`config.mk`:
```
export PLATFORM = asap7
export DESIGN_NAME = hazard_ctrl
export DESIGN_NICKNAME = d
export VERILOG_FILES = /design/src/rtl/hazard_pkg.sv /design/src/rtl/sat_counter.sv /design/src/rtl/hazard_ctrl.sv
export SDC_FILE = /design/constraint.sdc
export NUM_CORES = 1
export LEC_CHECK = 0
export ABC_CLOCK_PERIOD_IN_PS = 1050
export BUFFER_PORTS_ARGS = -buffer_cell BUFx2_ASAP7_75t_R
export CELL_PAD_IN_SITES_DETAIL_PLACEMENT = 0
export CELL_PAD_IN_SITES_GLOBAL_PLACEMENT = 1
export CORE_MARGIN = 2
export CORE_UTILIZATION = 47
export CORNER = WC
export DETAILED_ROUTE_END_ITERATION = 10
export PLACE_DENSITY_LB_ADDON = 0.1
export RECOVER_POWER = 50
export REMOVE_ABC_BUFFERS = 1
export SLEW_MARGIN = 20
export SYNTH_ARGS = -nofsm -noshare
export SYNTH_HDL_FRONTEND = slang
export SYNTH_SLANG_ARGS = --single-unit
```
`constraint.sdc`:
```
# times in ps, capacitances in fF
create_clock -name clk -period 1050 [get_ports clk]
set_clock_uncertainty 5 [all_clocks]
set_input_delay 210 -clock clk [delete_from_list [all_inputs] [get_ports clk]]
set_output_delay 210 -clock clk [all_outputs]
set_load 2 [all_outputs]
```
`src/rtl/hazard_pkg.sv`:
```
// rtl/hazard_pkg.sv - shared types and defaults for the pipeline hazard controller
package hazard_pkg;

  typedef enum logic [1:0] {
    RUN       = 2'd0,
    FLUSH     = 2'd1,
    IMEM_WAIT = 2'd2
  } state_e;

  localparam logic [4:0] REG_ZERO = 5'd0;

  localparam int FLUSH_CYCLES_DEF = 1;
  localparam int TIMEOUT_DEF      = 255;

endpackage

```
`src/rtl/sat_counter.sv`:
```
// rtl/sat_counter.sv - saturating up-counter with enable and async active-low clear
module sat_counter #(
  parameter int W = 16
) (
  input  logic         clk,
  input  logic         clr_n,
  input  logic         en,
  output logic [W-1:0] cnt
);

  logic [W-1:0] cnt_q;
  logic [W-1:0] cnt_d;

  always_comb begin
    cnt_d = cnt_q;
    if (en && (cnt_q != '1)) cnt_d = cnt_q + 1'b1;
  end

  always_ff @(posedge clk or negedge clr_n) begin
    if (!clr_n) cnt_q <= '0;
    else        cnt_q <= cnt_d;
  end

  assign cnt = cnt_q;

endmodule

```
`src/rtl/hazard_ctrl.sv`:
```
// rtl/hazard_ctrl.sv - stall/flush control for a 5-stage pipeline with load-use,
// taken-branch and instruction-memory wait handling plus a sticky fetch watchdog.
module hazard_ctrl
  import hazard_pkg::*;
#(
  parameter int FLUSH_CYCLES = FLUSH_CYCLES_DEF,
  parameter int TIMEOUT      = TIMEOUT_DEF
) (
  input  logic        clk,
  input  logic        reset,
  input  logic [4:0]  id_rs,
  input  logic [4:0]  id_rt,
  input  logic        idex_memread,
  input  logic [4:0]  idex_rt,
  input  logic        ex_branch_taken,
  input  logic        imem_ready,
  output logic        pc_write,
  output logic        ifid_write,
  output logic        ifid_flush,
  output logic        idex_bubble,
  output logic        imem_timeout,
  output logic [15:0] stall_cnt,
  output logic [15:0] flush_cnt
);

  localparam int            WW        = $clog2(TIMEOUT + 1);
  localparam logic [WW-1:0] TMO       = WW'(TIMEOUT);
  localparam logic [1:0]    FCNT_INIT = 2'(FLUSH_CYCLES - 1);

  state_e        state_q, state_d;
  logic [1:0]    fcnt_q, fcnt_d;
  logic [WW-1:0] wait_q, wait_d;
  logic          tmo_q, tmo_d;
  logic          lu;
  logic          branch_ev;

  assign lu = idex_memread && (idex_rt != REG_ZERO) &&
              ((idex_rt == id_rs) || (idex_rt == id_rt));

  always_comb begin
    state_d     = state_q;
    fcnt_d      = fcnt_q;
    wait_d      = '0;
    tmo_d       = tmo_q;
    branch_ev   = 1'b0;
    pc_write    = 1'b1;
    ifid_write  = 1'b1;
    ifid_flush  = 1'b0;
    idex_bubble = 1'b0;

    if (ex_branch_taken) begin
      ifid_write  = 1'b0;
      ifid_flush  = 1'b1;
      idex_bubble = 1'b1;
      branch_ev   = 1'b1;
      if (FLUSH_CYCLES > 1) begin
        state_d = FLUSH;
        fcnt_d  = FCNT_INIT;
      end else begin
        state_d = RUN;
        fcnt_d  = '0;
      end
    end else if (state_q == FLUSH) begin
      ifid_write  = 1'b0;
      ifid_flush  = 1'b1;
      idex_bubble = 1'b1;
      fcnt_d      = fcnt_q - 1'b1;
      if (fcnt_q <= 2'd1) begin
        state_d = RUN;
        fcnt_d  = '0;
      end
    end else if (!imem_ready) begin
      // the entering RUN cycle counts as the first wait cycle
      pc_write    = 1'b0;
      ifid_write  = 1'b0;
      idex_bubble = 1'b1;
      state_d     = IMEM_WAIT;
      wait_d      = (wait_q == TMO) ? wait_q : wait_q + 1'b1;
      if (wait_d == TMO) tmo_d = 1'b1;
    end else begin
      state_d = RUN;
      if (lu) begin
        pc_write    = 1'b0;
        ifid_write  = 1'b0;
        idex_bubble = 1'b1;
      end
    end

    if (!reset) begin
      pc_write    = 1'b0;
      ifid_write  = 1'b0;
      ifid_flush  = 1'b0;
      idex_bubble = 1'b0;
    end
  end

  always_ff @(posedge clk or negedge reset) begin
    if (!reset) begin
      state_q <= RUN;
      fcnt_q  <= '0;
      wait_q  <= '0;
      tmo_q   <= 1'b0;
    end else begin
      state_q <= state_d;
      fcnt_q  <= fcnt_d;
      wait_q  <= wait_d;
      tmo_q   <= tmo_d;
    end
  end

  assign imem_timeout = tmo_q;

  sat_counter #(.W(16)) u_stall_cnt (
    .clk   (clk),
    .clr_n (reset),
    .en    (!pc_write),
    .cnt   (stall_cnt)
  );

  sat_counter #(.W(16)) u_flush_cnt (
    .clk   (clk),
    .clr_n (reset),
    .en    (branch_ev),
    .cnt   (flush_cnt)
  );

endmodule

```
==> flow_metrics.tcl, run 1 <==
set metrics [dict create \
    clockBufferDepth 2 \
    power-per-cell-area_nw_per_um2 2950 \
    syn_inst 218 \
    synthesis.area_um2 33.1 \
    cp_common_cell "BUFx2" \
    insertion_delay_ps 81 \
    p_total_mw 0.121 \
    postCtsSetupRepairBufs 0 \
    cts.sinks 41 \
    crit_type "in2out" \
    drv_cap 0 \
    fp.dieW_um 12.4 \
    relSlewSlack_pct 58.2 \
    status "finished clean" \
    final_common_cell "BUFx2" \
    finalCritPeriodShare_pct 67.1 \
    wl_m4_um 53 \
    path_max_fanout 5 \
    ir_worst_vdd_mv 0.819 \
    fin_nets 341 \
    hold_viol 0 \
    path_buf_inv 2 \
    ant_nets 0 \
    antenna-diode-count 0 \
    num_vias 2201 \
    required_ps 835 \
    r2r_setup_slack_ps 476 \
    grt_pass1_vias 2067 \
    synthToLayoutAreaGrowth_pct 24.4 \
    ys_seq_area_share_pct 47.0 \
    routedLengthm2_um 225 \
    grt-ovfl-total 0 \
    tightest_slew_ps 134 \
    multi_input_area_um2 15.3 \
    dp.cells 372 \
    cts_tree "built" \
    ctsRootBufferMaster "BUFx2" \
    dr.pass1.iters 2 \
    dpl.hpwl_um 493 \
    gp_congestion 0.536 \
    finalSetupTns_ps 0 \
    drc 0 \
    core_um2 67.4 \
    final_cell_mix "BUFx2 (65), INVx1 (41), DFFASRHQNx1 (41), TIEHIx1 (41), OR3x1 (17)" \
    max_clock_freq_mhz 1420 \
    drive_gt1_share_pct 39.4 \
    grt_start_max_net_pins 37 \
    p_leak_nw 378 \
    crit_arrival_ps 489 \
    slowest_stage "OR5x1" \
    rsz0062_at_grt "false" \
    synth-seq-cells 41 \
    htree_levels 2 \
    cts-resized-gates 0 \
    finalMaxSlewViolations 0 \
    grt_pass1_wl_um 983 \
    gr-usage-all-layers_pct 4.92 \
    drt_iter0_drc 78 \
    fillers 409 \
    port_buffers 56 \
    pin_count 57 \
    critPathMaxStageDelay_ps 71 \
    wl_per_cell_um 1.57 \
    hp-class "reg2reg" \
    critPathTopFamily "simple AND/OR/NAND/NOR gates" \
    initial_utilization_pct 49.1 \
    cts_hold_buf 0 \
    wl_m3_um 287 \
    avgSynthCellArea_um2 0.152 \
    path_cells "BUFx2 > XOR2x2 > OR5x1 > AO21x1 > NAND2x1 > OA21x2 > BUFx2" \
    die_area_um2 153 \
    period_needed_ps 704 \
    ys_types 28 \
    drt-vias-per-instance 5.76 \
    instances_no_fill 382 \
    cp-start-kind "input pin" \
    routed_wl_um 599 \
    numCtsBuffers 5 \
    seq_area_um2 15.5 \
    end_kind "output port" \
    rows 30 \
    synth-warning-count 1 \
    setup_viol 0 \
    die_y_um 12.4 \
    cts.clk_slew.worst_paths_ps 52 \
]
-- where the power goes --
group          switching, mW  leakage [nW]  internal (mW)  total, mW
sequential            0.0103          94.6         0.0436     0.0539
combinational         0.0227           273         0.0257     0.0486
clock                 0.0113          10.0        0.00736     0.0187
total                 0.0443           378         0.0766      0.121
-- cell type report --
type,instances,share of cell area [%]
Timing Repair Buffer,59,10.4
Inverter,41,4.36
Tie cell,41,4.36
Clock buffer,7,1.49
Clock inverter,1,0.177
Multi-Input combinational cell,132,37.2
Tap cell,60,4.25
Sequential cell,41,37.8
-- worst register-to-register path, stage delays in order, from the launching register on --
cell and delay (ps):
DFFASRHQNx1 131, OR5x2 109, OR5x1 107, NOR2x1 32, OA22x2 74, OR3x2 52, XNOR2x1 32
-- Yosys cell counts (all sizes together) --
cell type	number	area share, %
AND2	10	2.8
AND3	3	0.79
AND4	1	0.31
AO21	5	1.3
AO221	1	0.44
BUF	3	1.2
DFFASRHQN	41	47
INV	41	5.4
NAND2	6	1.6
NOR2	8	2.1
NOR3	3	1.5
OA21	11	3.4
OA211	1	0.35
OA22	1	0.44
OAI21	9	3.2
OR2	3	0.79
OR3	18	4.8
OR4	12	3.9
OR5	9	3.3
TIEHI	1	0.13
XNOR2	20	9.9
XOR2	11	5.3
-- kinds of logic after synthesis --
group | synth area share (%)
flops | 47.0
compound gates | 9.12
other cells | 0.132
buf+inv | 6.65
xor+xnor | 15.2
simple gates | 21.9
-- through the flow --
stage          setup slack (ps)  cell area [um^2]  hold WS [ps]  util, %
3_3_place_gp                348              40.3          86.1     59.9
4_1_cts                     344              41.0          83.7     60.9
6_report                    346              41.2          83.7     61.1
2_1_floorplan               414              34.4          77.1        -
5_1_grt                     338              41.2          85.8     61.1
3_5_place_dp                345              40.3          83.3     59.9
-- worst paths after layout --
kind / from / endpoint / depth (start not counted)
min in group asynchronous: reset / u_flush_cnt.cnt[5]$_DFFE_PN0P_ / 1
worst min register to register: u_stall_cnt.cnt[15]$_DFFE_PN0P_ / u_stall_cnt.cnt[15]$_DFFE_PN0P_ / 1
worst max register to register: u_stall_cnt.cnt[0]$_DFFE_PN0P_ / u_stall_cnt.cnt[9]$_DFFE_PN0P_ / 6
worst max-delay path: idex_rt[4] / idex_bubble / 7
max in group asynchronous: reset / u_stall_cnt.cnt[8]$_DFFE_PN0P_ / 4
worst min-delay path: u_stall_cnt.cnt[15]$_DFFE_PN0P_ / u_stall_cnt.cnt[15]$_DFFE_PN0P_ / 1
-- sequential cells by signal (all words and copies together) (netlist names) --
| name | cells |
|---|---|
| imem_timeout | 1 |
| u_flush_cnt.cnt | 16 |
| u_stall_cnt.cnt | 16 |
| wait_q | 8 |
-- per-layer routing --
layer | up-vias | track usage, % | share of wire (%)
M4 | 36 | 2.77 | 8.8
M7 | - | 0 | 0
M3 | 105 | 9.54 | 48
M5 | 0 | 1.85 | 5.3
M2 | 1184 | 10.1 | 38
M1 | 876 | - | -
M6 | 0 | 0 | 0
Note: power is estimated with default switching activity, not from simulation.
==> run 2, diff against run 1 <==
--- a/config.mk
+++ b/config.mk
@@ -5,12 +5,13 @@
 export SDC_FILE = /design/constraint.sdc
 export NUM_CORES = 1
 export LEC_CHECK = 0
-export ABC_CLOCK_PERIOD_IN_PS = 1050
+export ABC_AREA = 1
+export ABC_CLOCK_PERIOD_IN_PS = 615
 export BUFFER_PORTS_ARGS = -buffer_cell BUFx2_ASAP7_75t_R
 export CELL_PAD_IN_SITES_DETAIL_PLACEMENT = 0
 export CELL_PAD_IN_SITES_GLOBAL_PLACEMENT = 1
 export CORE_MARGIN = 2
-export CORE_UTILIZATION = 47
+export CORE_UTILIZATION = 42
 export CORNER = WC
 export DETAILED_ROUTE_END_ITERATION = 10
 export PLACE_DENSITY_LB_ADDON = 0.1
==> constraint.sdc (replaced) <==
# times in ps, capacitances in fF
create_clock -name clk -period 615 [get_ports clk]
set_clock_uncertainty 5 [all_clocks]
set_input_delay 123 -clock clk [delete_from_list [all_inputs] [get_ports clk]]
set_output_delay 123 -clock clk [all_outputs]
set_load 2 [all_outputs]
==> flow_metrics.tcl, run 2 <==
set metrics [dict create \
    power_frac_comb_pct 48.0 \
    top_layer "M5" \
    critPathMaxStageDelay_ps 122 \
    wl_m4_um 87 \
    period_needed_ps 563 \
    grt_start_max_net_pins 23 \
    insertion_delay_ps 83 \
    end_kind "flop" \
    synth-warning-count 1 \
    avgSynthCellArea_um2 0.145 \
    rows 37 \
    wl_m3_um 367 \
    htree_levels 2 \
    die_y_um 14.2 \
    slowest_stage "DFFASRHQNx1" \
    synth_most_common_cell "DFFASRHQNx1" \
    initial_utilization_pct 43.3 \
    pin_count 57 \
    p_total_mw 0.208 \
    r2r_setup_slack_ps 52 \
    post-place-ws_ps 64.0 \
    final_area_um2 52.0 \
    finalMaxSlewViolations 0 \
    intPower_mw 0.123 \
    core_um2 101 \
    dr.pass1.iters 4 \
    drt-vias-per-instance 5.66 \
    clockBufferDepth 2 \
    timing.rr.end "u_flush_cnt.cnt[4]$_DFFE_PN0P_" \
    ys_types 29 \
    synthTopCellsByArea "DFFASRHQNx1 (36%), XOR2x2 (11%), NAND2x2 (6.7%)" \
    routed_wl_um 779 \
    seq_power_share_pct 36.4 \
    p_switching_mw 0.0842 \
    power_frac_clock_pct 15.6 \
    max_clock_freq_mhz 1780 \
    rsz0062_at_grt "false" \
    fin_nets 426 \
    cts.sinks 41 \
    yosys-top-cells-count "DFFASRHQNx1 (41), INVx1 (35), XOR2x2 (30)" \
    port_buffers 56 \
    ir_worst_vdd_mv 2.26 \
    drive_gt1_share_pct 38.2 \
    routedLengthm2_um 301 \
    status "finished clean" \
    multi_input_area_um2 25.2 \
    grt_pass1_wl_um 1310 \
    ant_nets 0 \
    cp-start-kind "flop" \
    die_area_um2 202 \
    postCtsSetupRepairBufs 0 \
    drv_cap 0 \
    crit_arrival_ps 603 \
    seq_area_um2 15.5 \
    final_common_cell "BUFx2" \
    ys_seq_area_share_pct 35.6 \
    synth_top_area_share_pct 35.6 \
    crit_type "reg2reg" \
    numCtsBuffers 5 \
    cts.clk_slew.worst_paths_ps 62 \
    synth-seq-cells 41 \
    power.share.switching_pct 40.5 \
    fp.dieW_um 14.2 \
    cts_hold_buf 0 \
    ys.flop_type "DFFASRHQNx1" \
    placed_area_um2 51.5 \
    fillers 576 \
    ctsRootBufferMaster "BUFx2" \
    path_max_fanout 12 \
    worstRegToRegCells 9 \
    relSlewSlack_pct 51.7 \
    reg2reg_from "u_flush_cnt.cnt[0]$_DFFE_PN0P_" \
    synthArstFlopShare_pct 100 \
    num_vias 2717 \
    dpl.hpwl_um 642 \
    grt-ovfl-total 0 \
    drc 0 \
    cts-resized-gates 0 \
    tightest_slew_ps 155 \
    finalCritPeriodShare_pct 91.6 \
    required_ps 655 \
    power-per-cell-area_nw_per_um2 4000 \
    setup_viol 0 \
    antenna-diode-count 0 \
    gp_congestion 0.523 \
    synthToLayoutAreaGrowth_pct 18.9 \
    path_cells "NOR2x1 > AND2x2 > AND2x2 > NAND2x1 > NOR2x1 > NAND3x1 > BUFx2 > NAND2x1 > AOI22x1" \
    finalSetupTns_ps 0 \
    wl_per_cell_um 1.62 \
    hp-class "in2async" \
    hold_slack_ps 25.2 \
    gr-usage-all-layers_pct 5.02 \
    drt_iter0_drc 37 \
    p_leak_nw 516 \
    final_cell_mix "BUFx2 (69), DFFASRHQNx1 (41), TIEHIx1 (41)" \
    cts_tree "built" \
    fin_ws_ps 51.9 \
    synth_area_leader_cell "DFFASRHQNx1" \
    grt_pass1_vias 2740 \
    synthesis.area_um2 43.7 \
    hold_viol 0 \
    syn_inst 301 \
]
-- run 2: cell count changes in the layout (fill, tap and decap cells not counted), sizes merged, moves of 12 or more --
cell | before | now
NAND2 | 6 | 46
AOI21 | 0 | 19
XOR2 | 11 | 30
NOR2 | 8 | 26
OAI21 | 9 | 25
OR3 | 18 | 3
OR4 | 12 | 0
XNOR2 | 20 | 8
-- run 2: cell type report --
cell class | instances | area share (%)
Multi-Input combinational cell | 210 | 48.5
Sequential cell | 41 | 29.9
Timing Repair Buffer | 64 | 8.98
Tap cell | 74 | 4.15
Inverter | 43 | 3.76
Tie cell | 41 | 3.45
Clock buffer | 6 | 1.09
Clock inverter | 1 | 0.140
-- run 2: logic make-up after synthesis --
| kind of cell | after synthesis | share of synthesized area [%] |
|---|---|---|
| AOI/OAI and AO/OA | 58 | 15.3 |
| buffers and inverters | 49 | 6.40 |
| other | 1 | 0.100 |
| xor gates and xnor gates | 38 | 13.9 |
| DFF | 41 | 35.6 |
| and+or+nand+nor | 114 | 28.7 |
-- run 2: critical path: cells and delay by family (launching register included) --
family	cells	cell delay [ps]
buffers and inverters	1	97
flip-flops	1	122
AND/OR/NAND/NOR	7	275
AO/OA/AOI/OAI	1	25
-- run 2: power by group through the flow --
stage                     clock, mW  combinational, mW  sequential (mW)
after floorplan                   0             0.0775           0.0766
after global placement            0              0.101           0.0777
after detailed placement          0              0.101           0.0779
after CTS                    0.0335              0.102           0.0764
after global routing         0.0354              0.106           0.0769
final                        0.0324             0.0998           0.0757
-- run 2: metal layers --
layer / vias up / track usage (%)
M1: 1105 / -
M2: 1461 / 10.5
M3: 123 / 9.88
M4: 28 / 3.02
M5: 0 / 1.20
M6: 0 / 0
M7: - / 0
-- run 2: worst max path at each step --
stage / end / from
after global placement: u_flush_cnt.cnt[4]$_DFFE_PN0P_ / u_flush_cnt.cnt[0]$_DFFE_PN0P_
after detailed placement: u_flush_cnt.cnt[7]$_DFFE_PN0P_ / u_flush_cnt.cnt[0]$_DFFE_PN0P_
after floorplan: u_stall_cnt.cnt[0]$_DFFE_PN0P_ / u_stall_cnt.cnt[4]$_DFFE_PN0P_
final: u_flush_cnt.cnt[4]$_DFFE_PN0P_ / u_flush_cnt.cnt[0]$_DFFE_PN0P_
after global routing: u_flush_cnt.cnt[5]$_DFFE_PN0P_ / u_flush_cnt.cnt[0]$_DFFE_PN0P_
after CTS: u_flush_cnt.cnt[4]$_DFFE_PN0P_ / u_flush_cnt.cnt[0]$_DFFE_PN0P_
-- run 2: metrics by stage --
stage / utilization [%] / std cells
after global routing: 51.5 / 480
final: 51.5 / 480
after floorplan: - / 335
after detailed placement: 51.0 / 473
after global placement: 51.0 / 473
after CTS: 51.7 / 480
==> run 3, diff against run 2 <==
--- a/config.mk
+++ b/config.mk
@@ -6,12 +6,12 @@
 export NUM_CORES = 1
 export LEC_CHECK = 0
 export ABC_AREA = 1
-export ABC_CLOCK_PERIOD_IN_PS = 615
+export ABC_CLOCK_PERIOD_IN_PS = 727
 export BUFFER_PORTS_ARGS = -buffer_cell BUFx2_ASAP7_75t_R
 export CELL_PAD_IN_SITES_DETAIL_PLACEMENT = 0
 export CELL_PAD_IN_SITES_GLOBAL_PLACEMENT = 1
 export CORE_MARGIN = 2
-export CORE_UTILIZATION = 42
+export CORE_UTILIZATION = 48
 export CORNER = WC
 export DETAILED_ROUTE_END_ITERATION = 10
 export PLACE_DENSITY_LB_ADDON = 0.1
==> constraint.sdc (replaced) <==
# times in ps, capacitances in fF
create_clock -name clk -period 727 [get_ports clk]
set_clock_uncertainty 5 [all_clocks]
set_input_delay 145.4 -clock clk [delete_from_list [all_inputs] [get_ports clk]]
set_output_delay 145.4 -clock clk [all_outputs]
set_load 2 [all_outputs]
==> flow_metrics.tcl, run 3 (synthesized netlist as in run 2, its figures left out) <==
set metrics [dict create \
    status "finished clean" \
    wl_per_cell_um 1.66 \
    drc 0 \
    routedLengthm2_um 286 \
    htree_levels 2 \
    grt_pass1_vias 2734 \
    gr-usage-all-layers_pct 5.42 \
    cts_hold_buf 0 \
    r2r_setup_slack_ps 155 \
    pin_count 57 \
    ir_worst_vdd_mv 1.79 \
    fp.dieW_um 13.5 \
    grt-ovfl-total 0 \
    p_total_mw 0.176 \
    dpl.hpwl_um 635 \
    drt_iter0_drc 24 \
    finalCritPeriodShare_pct 78.7 \
    postCtsSetupRepairBufs 0 \
    gp_congestion 0.542 \
    hold_viol 0 \
    port_buffers 56 \
    ctsRootBufferMaster "BUFx2" \
    rsz0062_at_grt "false" \
    power-per-cell-area_nw_per_um2 3420 \
    drive_gt1_share_pct 38.0 \
    synthToLayoutAreaGrowth_pct 18.0 \
    grt_start_max_net_pins 28 \
    required_ps 772 \
    max_clock_freq_mhz 1750 \
    drv_cap 0 \
    rows 34 \
    cp_common_cell "NAND2x1" \
    core_um2 86.8 \
    die_area_um2 183 \
    wl_m3_um 382 \
    crit_type "reg2reg" \
    hp-class "in2async" \
    final_cell_mix "BUFx2 (65), DFFASRHQNx1 (41), TIEHIx1 (41)" \
    dp.cells 463 \
    drt-vias-per-instance 5.87 \
    period_needed_ps 572 \
    path_buf_inv 1 \
    slowest_stage "DFFASRHQNx1" \
    tightest_slew_ps 195 \
    grt_pass1_wl_um 1310 \
    antenna-diode-count 0 \
    cp-start-kind "flop" \
    initial_utilization_pct 50.4 \
    ant_nets 0 \
    cts-resized-gates 0 \
    critPathTopFamily "simple AND/OR/NAND/NOR gates" \
    end_kind "flop" \
    critPathMaxStageDelay_ps 114 \
    cts.clk_slew.worst_paths_ps 64 \
    die_y_um 13.5 \
    dr.pass1.iters 3 \
    cts_tree "built" \
    cts.sinks 41 \
    crit_arrival_ps 617 \
    num_vias 2763 \
    finalSetupTns_ps 0 \
    setup_viol 0 \
    fin_nets 422 \
    numCtsBuffers 5 \
    final_common_cell "BUFx2" \
    path_max_fanout 15 \
    fillers 493 \
    final_area_um2 51.6 \
    p_leak_nw 513 \
    finalMaxSlewViolations 0 \
    instances_no_fill 471 \
    routed_wl_um 780 \
    wl_m4_um 87 \
    relSlewSlack_pct 39.0 \
    insertion_delay_ps 83 \
    placed_area_um2 51.0 \
    path_cells "NOR2x1 > NAND2x2 > NOR2x2 > NAND3x2 > NOR3x2 > AOI21x1 > BUFx2 > NAND2x1 > NAND2x1" \
    clockBufferDepth 2 \
]
-- run 3: cell types whose count changed in the layout (fill, tap and decap cells not counted) --
cell / previous run / this run
BUFx3: 0 / 1
BUFx8: 0 / 1
BUFx2: 69 / 65
BUFx10: 1 / 0
INVx1: 39 / 38
INVx2: 3 / 4
-- run 3: where the power goes --
group / internal, mW / switching (mW) / leakage [nW] / total (mW)
Clock: 0.0107 / 0.0172 / 10.0 / 0.0279
Combinational: 0.0394 / 0.0442 / 413 / 0.0840
Sequential: 0.0542 / 0.0101 / 90.2 / 0.0643
Total: 0.104 / 0.0715 / 513 / 0.176
-- run 3: through the flow --
step	hold slack, ps	util (%)	worst slack [ps]
after global placement	77.8	58.8	159
after detailed placement	77.0	58.8	158
after global routing	67.2	59.4	127
after floorplan	74.1	-	136
final	68.2	59.4	155
after CTS	67.3	59.6	152
-- run 3: final timing paths --
kind                                            startpoint                              end  depth (start not counted)
setup / recovery            u_stall_cnt.cnt[0]$_DFFE_PN0P_   u_stall_cnt.cnt[9]$_DFFE_PN0P_                          9
hold / removal                                       reset   u_flush_cnt.cnt[2]$_DFFE_PN0P_                          1
setup reg to reg            u_stall_cnt.cnt[0]$_DFFE_PN0P_   u_stall_cnt.cnt[9]$_DFFE_PN0P_                          9
hold reg to reg            u_flush_cnt.cnt[14]$_DFFE_PN0P_  u_flush_cnt.cnt[14]$_DFFE_PN0P_                          1
max in group asynchronous                            reset  u_stall_cnt.cnt[11]$_DFFE_PN0P_                          2
min in group clk           u_flush_cnt.cnt[14]$_DFFE_PN0P_  u_flush_cnt.cnt[14]$_DFFE_PN0P_                          1
-- run 3: final cells by class --
type / instances / area (um^2) / share of cell area (%)
multi-input combinational: 210 / 25.2 / 48.9
clock buffer: 7 / 0.612 / 1.19
clock inverter: 1 / 0.0729 / 0.141
tap: 68 / 1.98 / 3.85
tie: 41 / 1.79 / 3.48
sequential: 41 / 15.5 / 30.1
timing repair buffer: 60 / 4.39 / 8.51
inverter: 43 / 1.97 / 3.82
-- run 3: per-layer routing --
| metal | up-vias | track usage, % | share of wire, % |
|---|---|---|---|
| M6 | 0 | 0 | 0 |
| M2 | 1513 | 10.7 | 37 |
| M4 | 30 | 3.23 | 11 |
| M1 | 1098 | - | - |
| M5 | 0 | 1.27 | 3.2 |
| M3 | 122 | 11.2 | 49 |
| M7 | - | 0 | 0 |
